--- config.mk ---
export PLATFORM = ihp-sg13g2
export DESIGN_NAME = regfile_param_flat
export DESIGN_NICKNAME = d
export VERILOG_FILES = /design/src/rtl/regfile_param_if.sv /design/src/rtl/regfile_param.sv /design/src/flat_wrapper.sv
export SDC_FILE = /design/constraint.sdc
export NUM_CORES = 1
export LEC_CHECK = 0
export ABC_AREA = 1
export BUFFER_PORTS_ARGS = -buffer_cell sg13g2_buf_2
export CAP_MARGIN = 10
export CORE_ASPECT_RATIO = 1.2
export CORE_MARGIN = 20
export CORE_UTILIZATION = 68
export CTS_CLUSTER_DIAMETER = 100
export CTS_CLUSTER_SIZE = 5
export DETAILED_ROUTE_END_ITERATION = 16
export PLACE_DENSITY = 0.94
export SLEW_MARGIN = 10
export SYNTH_ARGS = -nofsm -noshare
export SYNTH_HDL_FRONTEND = slang
export SYNTH_SLANG_ARGS = --single-unit
--- constraint.sdc ---
create_clock -name clk -period 2.5 [get_ports clk]
set_input_delay 0 -clock clk [delete_from_list [all_inputs] [get_ports clk]]
set_output_delay 0 -clock clk [all_outputs]
set_load 0.1 [all_outputs]
--- src/rtl/regfile_param_if.sv ---
// rtl/regfile_param_if.sv - register file access bus: write port, dual read port, clear request, ready
//
// Signals:
//   clr        master->slave  request a full clear sweep
//   rd         master->slave  write address
//   write_data master->slave  write data
//   w_en       master->slave  write enable
//   r1, r2     master->slave  read port addresses
//   r_en       master->slave  read enable for both ports
//   r1_read    slave->master  registered port 1 data
//   r2_read    slave->master  registered port 2 data
//   ready      slave->master  array initialised, accepting reads/writes
interface regfile_param_if #(
    parameter int DATA_W = 32,
    parameter int ADDR_W = 5
);
    logic              clr;
    logic [ADDR_W-1:0] rd;
    logic [DATA_W-1:0] write_data;
    logic              w_en;
    logic [ADDR_W-1:0] r1;
    logic [ADDR_W-1:0] r2;
    logic              r_en;
    logic [DATA_W-1:0] r1_read;
    logic [DATA_W-1:0] r2_read;
    logic              ready;

    modport master (
        output clr, rd, write_data, w_en, r1, r2, r_en,
        input  r1_read, r2_read, ready
    );

    modport slave (
        input  clr, rd, write_data, w_en, r1, r2, r_en,
        output r1_read, r2_read, ready
    );
endinterface

--- src/rtl/regfile_param.sv ---
// rtl/regfile_param.sv - parametrised 2R/1W register file with zero register, bypass and clear sweep
//
// Ports:
//   clk    in   rising-edge clock
//   rst_n  in   asynchronous active-low reset
//   bus    slave modport of regfile_param_if (clr, rd, write_data, w_en,
//               r1, r2, r_en in; r1_read, r2_read, ready out, all registered)
module regfile_param #(
    parameter int DATA_W   = 32,
    parameter int ADDR_W   = 5,
    parameter bit ZERO_REG = 1'b1,
    parameter bit BYPASS   = 1'b1
) (
    input  logic           clk,
    input  logic           rst_n,
    regfile_param_if.slave bus
);
    localparam int DEPTH = 2 ** ADDR_W;

    typedef enum logic {
        SWEEP = 1'b0,
        RUN   = 1'b1
    } state_t;

    state_t            r_state;
    state_t            w_state_nxt;
    logic [ADDR_W-1:0] r_cnt;
    logic [ADDR_W-1:0] w_cnt_nxt;
    logic              r_ready;
    logic [DATA_W-1:0] r_r1_read;
    logic [DATA_W-1:0] r_r2_read;

    // Storage carries no reset so it can map onto distributed RAM; the sweep
    // engine is what brings it to a known state.
    logic [DATA_W-1:0] r_mem [DEPTH];

    logic              w_mem_we;
    logic [ADDR_W-1:0] w_mem_addr;
    logic [DATA_W-1:0] w_mem_data;
    logic              w_rd_en;
    logic [DATA_W-1:0] w_r1_val;
    logic [DATA_W-1:0] w_r2_val;

    always_ff @(posedge clk or negedge rst_n) begin
        if (!rst_n) begin
            r_state <= SWEEP;
            r_cnt   <= '0;
            r_ready <= 1'b0;
        end else begin
            r_state <= w_state_nxt;
            r_cnt   <= w_cnt_nxt;
            r_ready <= (w_state_nxt == RUN);
        end
    end

    // Next state plus the single shared memory write port: the sweep and
    // normal writes never coincide, so one port serves both.
    always_comb begin
        w_state_nxt = r_state;
        w_cnt_nxt   = r_cnt;
        w_mem_we    = 1'b0;
        w_mem_addr  = r_cnt;
        w_mem_data  = '0;
        w_rd_en     = 1'b0;
        case (r_state)
            SWEEP: begin
                w_mem_we = 1'b1;
                if (r_cnt == {ADDR_W{1'b1}}) begin
                    w_state_nxt = RUN;
                    w_cnt_nxt   = '0;
                end else begin
                    w_cnt_nxt = r_cnt + 1'b1;
                end
            end
            RUN: begin
                if (bus.clr) begin
                    // Clear wins over the same cycle's read and write.
                    w_state_nxt = SWEEP;
                    w_cnt_nxt   = '0;
                end else begin
                    w_mem_we   = bus.w_en && !(ZERO_REG && (bus.rd == '0));
                    w_mem_addr = bus.rd;
                    w_mem_data = bus.write_data;
                    w_rd_en    = bus.r_en;
                end
            end
            default: begin
                w_state_nxt = SWEEP;
                w_cnt_nxt   = '0;
            end
        endcase
    end

    always_ff @(posedge clk) begin
        if (w_mem_we) begin
            r_mem[w_mem_addr] <= w_mem_data;
        end
    end

    // Per-port operand resolution; ports are independent, so both may hit
    // the same entry or the write address with no interaction.
    always_comb begin
        w_r1_val = r_mem[bus.r1];
        if (ZERO_REG && (bus.r1 == '0)) begin
            w_r1_val = '0;
        end else if (BYPASS && bus.w_en && (bus.rd == bus.r1)) begin
            w_r1_val = bus.write_data;
        end
    end

    always_comb begin
        w_r2_val = r_mem[bus.r2];
        if (ZERO_REG && (bus.r2 == '0)) begin
            w_r2_val = '0;
        end else if (BYPASS && bus.w_en && (bus.rd == bus.r2)) begin
            w_r2_val = bus.write_data;
        end
    end

    always_ff @(posedge clk or negedge rst_n) begin
        if (!rst_n) begin
            r_r1_read <= '0;
            r_r2_read <= '0;
        end else if (w_rd_en) begin
            r_r1_read <= w_r1_val;
            r_r2_read <= w_r2_val;
        end
    end

    assign bus.r1_read = r_r1_read;
    assign bus.r2_read = r_r2_read;
    assign bus.ready   = r_ready;
endmodule

--- src/flat_wrapper.sv ---
// flat-port wrapper written by rule: the top's interface ports become plain ports
module regfile_param_flat 
#(
    parameter int DATA_W   = 32,
    parameter int ADDR_W   = 5,
    parameter bit ZERO_REG = 1'b1,
    parameter bit BYPASS   = 1'b1
)
  (clk, rst_n, bus_clr, bus_rd, bus_write_data, bus_w_en, bus_r1, bus_r2, bus_r_en, bus_r1_read, bus_r2_read, bus_ready);
  regfile_param_if #(.DATA_W(DATA_W), .ADDR_W(ADDR_W)) bus_i ();
  input  logic clk;
  input  logic rst_n;
  input wire logic [$bits(bus_i.clr)-1:0] bus_clr;
  input wire logic [$bits(bus_i.rd)-1:0] bus_rd;
  input wire logic [$bits(bus_i.write_data)-1:0] bus_write_data;
  input wire logic [$bits(bus_i.w_en)-1:0] bus_w_en;
  input wire logic [$bits(bus_i.r1)-1:0] bus_r1;
  input wire logic [$bits(bus_i.r2)-1:0] bus_r2;
  input wire logic [$bits(bus_i.r_en)-1:0] bus_r_en;
  output wire logic [$bits(bus_i.r1_read)-1:0] bus_r1_read;
  output wire logic [$bits(bus_i.r2_read)-1:0] bus_r2_read;
  output wire logic [$bits(bus_i.ready)-1:0] bus_ready;
  assign bus_i.clr = bus_clr;
  assign bus_i.rd = bus_rd;
  assign bus_i.write_data = bus_write_data;
  assign bus_i.w_en = bus_w_en;
  assign bus_i.r1 = bus_r1;
  assign bus_i.r2 = bus_r2;
  assign bus_i.r_en = bus_r_en;
  assign bus_r1_read = bus_i.r1_read;
  assign bus_r2_read = bus_i.r2_read;
  assign bus_ready = bus_i.ready;
  regfile_param #(.DATA_W(DATA_W), .ADDR_W(ADDR_W), .ZERO_REG(ZERO_REG), .BYPASS(BYPASS)) u_core (.clk(clk), .rst_n(rst_n), .bus(bus_i));
endmodule
Word-level counts from Yosys, hierarchy flattened
Memory sizes are Yosys's and may differ from the RTL's.
Cells that the tools add are included.
{ "word_totals": {"register_bits": 70, "latch_bits": 0, "ramBits": 1024, "rom_bits": 0, "input_bits": 52, "output_inout_bits": 65, "elab_cells": 38, "n_memories": 1} }
{ "memory_table": {"columns": ["memory", "depth", "width", "rd", "rd_ports_with_merged_regs", "wr", "line_no", "source"], "rows": [
  ["u_core.r_mem", 32, 32, 2, 0, 1, "regfile_param.sv:35", "logic [DATA_W-1:0] r_mem [DEPTH];"]
]} }
{ "op_classes": {"add_sub_neg": 1, "n_mul": 0, "n_div": 0, "n_lt_le_gt_ge": 0, "n_eq_ne": 4, "shifts": 0, "n_mux": 20, "bitwise_logic": 1, "reduce_logical": 7} }
{ "ops": {"columns": ["operator", "count"], "rows": [
  ["2-to-1 mux 32 bit", 6],
  ["2-to-1 mux 5 bit", 4],
  ["zero test 5 bit", 3],
  ["equality test 5 bit", 2],
  ["case mux 5 bit (2 select lines)", 1],
  ["2-to-1 mux 1 bit", 7],
  ["adder 5 x 1 -> 5 bit (second input constant)", 1],
  ["equality test 5 bit (second input constant)", 1],
  ["case mux 1 bit (2 select lines)", 2],
  ["logical AND 1 bit", 3],
  ["inequality test 2 bit (second input constant)", 1],
  ["zero test 1 bit", 1],
  ["NOT 1 bit", 1]
]} }

Longest topological paths before layout
{ "depth": {"word_depth": 7, "mapped_depth": 16, "ltp_nobuf": 13} }

Worst setup path before layout
Ideal clock, no wire load.
{ "synth_path": {"path_kind": "reg-to-reg", "startpoint": "register u_core.r_state", "endpoint": "memory u_core.r_mem[14][5]", "setup_time_ns": 0.126, "t_arrival_ns": 1.651, "required_ns": 2.374, "path_slack_ns": 0.723, "path_stages_with_launch": 14, "path_buffers": 4, "period_less_slack_ns": 1.777, "path_cell_list": "dfrbpq_1 -> buf_16 -> inv_8 -> nor2_2 -> inv_4 -> buf_16 -> o21ai_1 -> nand2_2 -> nor2_2 -> nor2b_2 -> buf_16 -> buf_16 -> nand2_2 -> o21ai_1"} }
{ "synth_via": {"elab_chain_cells": 4, "word_cells_on_any_way": 6, "classes_between": "5 x mux; 1 x bitwise"} }
{ "synth_lines": {"columns": ["item", "line_no", "source"], "rows": [
  ["start, declared", "regfile_param.sv:25", "state_t r_state;"],
  ["start signal, assigned", "regfile_param.sv:50", "r_state <= w_state_nxt;"],
  ["NOT 1 bit", null, null],
  ["case mux 1 bit (2 select lines)", "regfile_param.sv:65", "case (r_state)"],
  ["2-to-1 mux 1 bit", "regfile_param.sv:95", "if (w_mem_we) begin"],
  ["2-to-1 mux 1 bit (implied by the code)", "regfile_param.sv:96", "r_mem[w_mem_addr] <= w_mem_data;"],
  ["end, declared", "regfile_param.sv:35", null]
]} }
Several ways; a longest one is shown, not always the timed one.

Worst setup path after layout
{ "layout_path": {"startpoint": "register u_core.r_state", "endpoint": "memory u_core.r_mem[19][3]"} }
The elaborated chain is that of the path after synthesis.

==> reports/results.txt <==
crit path max fanout: 8
number of tapcells: 0
first-pass GRT wire length: 643 mm
Seq/Total Area, Yosys: 44.0%
CP startpoint kind: register
Avg Inst Size Synth: 13.7 um2
Core Util, Final: 80.1%
post-route ant nets: 0
largest net degree at the start of global routing: 17
dominant synthesized flop cell: dfrbpq_1
top cells by area, synth: dfrbpq_1, o21ai_1, nand2_1, a21oi_1, inv_1
#FFs+latches synth: 1,094
crit path kind: register to register
Starting Density: 69.0%
CTS tree: built
max_slew headroom: 70.0%
fin nets: 10,700
Die Area: 215,000 um2
port bufs: 116
hold slack: 131 ps
crit path time final: 2580 ps
worst skew pair latency: 450 ps
max_cap viols: 0
max-fanout violation count: 1
final slew viol count: 0
global placement routability congestion: 0.593
FMAX: 387 MHz
crit path capture type: register
final HPWL from detailed placement: 259 mm
mapped cell area: 122,000 um2
Metal4 Usage GRT: 17.5%
Vias per Instance: 8.19
CP required: 2760 ps
Metal3 Track Usage GR: 33.0%
launch point of the worst path: u_core.r_state
Final Setup Violations: 35
Hold/Removal Path Class: input pin to register
Power Density: 577 nW/um2
Peak VDD IR: 19,400 uV
Mapped Cells: 8,862
die width: 426 um
Worst-path clk slew: 30 ps
count leader, synth: nand2_1
initial antenna violation count: 0
Area Overhead vs Synth: 16.0%
failing checks: fanout limit, setup timing
hold path start: bus_write_data[29]
final setup margin: -81.0 ps
final WL: 471 mm
count of cell types in the netlist: 31
CP arrival: 2840 ps
Metal2 Resource Use GR: 58.0%
core area: 177,000 um2
Worst Tran Pin Value: 753 ps
status: finished, violations left
Top Ports: 117
GRT busiest layer: Metal2
Total GRT Usage: 26.2%
Root Buffer Master: buf_16
Chip Height: 504 um
grt ovf: 0
vias in the first global route: 76,200
H-tree lvl count: 5
most instantiated cells after synthesis: nand2_1, o21ai_1, dfrbpq_1
Tcrit/Tclk final: 103%
num rows: 121
P_leak: 3560 nW
area share of the largest cell type after synthesis: 44.0%
CTS Buf Count: 268
clk_skew: 40.2 ps
share of cells above drive strength 1: 10.7%
Synthesis Warnings: 1
Avg WL per Cell: 44.1 um
Pre-antenna DRT Iters: 12
reg2reg start: u_core.r_state
Via Count: 87,500
clock tree sinks: 1,094
post-synth top area cell: dfrbpq_1
Fin. Hold Viols: 0
DRC errors left: 0
drt first-iter violations: 17,100
clock buffer depth: 4
[placed cells by master, fill, tap and decap left out, types with 4 or more instances in the layout]
| cell type | count |
|---|---|
| nand2_1 | 2038 |
| o21ai_1 | 1716 |
| dfrbpq_1 | 1094 |
| inv_1 | 1068 |
| tiehi | 1024 |
| buf_1 | 934 |
| a21oi_1 | 810 |
| nand2_2 | 438 |
| nand3_1 | 392 |
| buf_2 | 299 |
| buf_16 | 274 |
| nor2_1 | 224 |
| a22oi_1 | 158 |
| buf_4 | 41 |
| buf_8 | 34 |
| nor2b_2 | 31 |
| dlygate4sd3_1 | 30 |
| nor2b_1 | 29 |
| nor3_1 | 17 |
| nor2_2 | 13 |
| a21o_1 | 6 |
| inv_2 | 5 |
| and3_1 | 4 |
[layer usage]
metal | wire length, um | part of all wire [%] | vias up
Metal5 | 20800 | 4.4 | -
Metal4 | 140000 | 30 | 3266
Metal3 | 154000 | 33 | 14900
Metal2 | 157000 | 33 | 37400
Metal1 | - | - | 32000
[stage by stage]
| stage | instances | area (um2) | TNS, ps | setup slack (ps) | power [mW] |
|---|---|---|---|---|---|
| 2_1_floorplan | 9885 | 129000 | 0 | 723 | 49.3 |
| 3_3_place_gp | 10400 | 128000 | 0 | 236 | 52.3 |
| 3_5_place_dp | 10400 | 128000 | 0 | 134 | 53.5 |
| 4_1_cts | 10700 | 141000 | 0 | 59.3 | 77.9 |
| 5_1_grt | 10700 | 141000 | -1340 | -115 | 82.3 |
| 6_report | 10700 | 141000 | -976 | -81.0 | 81.6 |
[worst paths after layout]
kind                            slack (ps)  cells after the start                      to
worst max-delay path                   -80                     11     u_core.r_mem[19][3]
worst min-delay path                   130                      5  u_core.bus.r1_read[29]
worst max register to register         -80                     11     u_core.r_mem[19][3]
worst min register to register         300                      2  u_core.bus.r2_read[26]
max in group asynchronous             1370                      4  u_core.bus.r1_read[25]
min in group asynchronous              230                      2  u_core.bus.r1_read[16]
[logic make-up (layout without fill, tap and decap cells)]
kind of cell	after synthesis	after routing	share of synthesized area, %
AO/OA/AOI/OAI	2691	2691	20.3
buffers and inverters	1880	2688	14.5
XOR/XNOR	5	5	0.0596
AND/OR/NAND/NOR	3191	3191	21.2
other	1	1025	0.00596
flip-flops	1094	1094	44.0
[registers in the layout, summed over array words and instances, names as in the netlist]
register,cells
u_core.bus.r1_read,32
u_core.bus.r2_read,32
u_core.r_cnt,5
u_core.r_mem,1024
u_core.r_state,1
[layout make-up]
type / instances / area [um2]
sequential: 1094 / 53600
multi-input combinational: 5887 / 50600
fill: 5299 / 35200
clock buffer: 273 / 12400
timing repair buffer: 1339 / 11400
tie: 1024 / 7430
inverter: 1075 / 5880
clock inverter: 1 / 5.44
antenna: 1 / 5.44
[power by group]
group	internal (mW)	total [mW]	switching (mW)
Sequential	34.3	38.2	3.83
Combinational	5.36	20.0	14.7
Clock	15.8	23.4	7.58
[critical path, cell delays in order, from the launching register on]
cell,delay [ps]
dfrbpq_1,250
inv_8,50
nor2_2,130
buf_2,210
o21ai_1,160
a21oi_1,230
nand2_2,290
nor2b_2,300
buf_4,240
buf_1,290
nand2_1,140
o21ai_1,100
[timing repair]
item                                    4_1_cts  5_1_grt
resized for setup                             0       11
hold endpoints to repair                     85        0
setup buffers                                 0       17
endpoints found under the setup margin        0      611
hold buffers                                 30        0
Power figures use the tool's default switching activity.
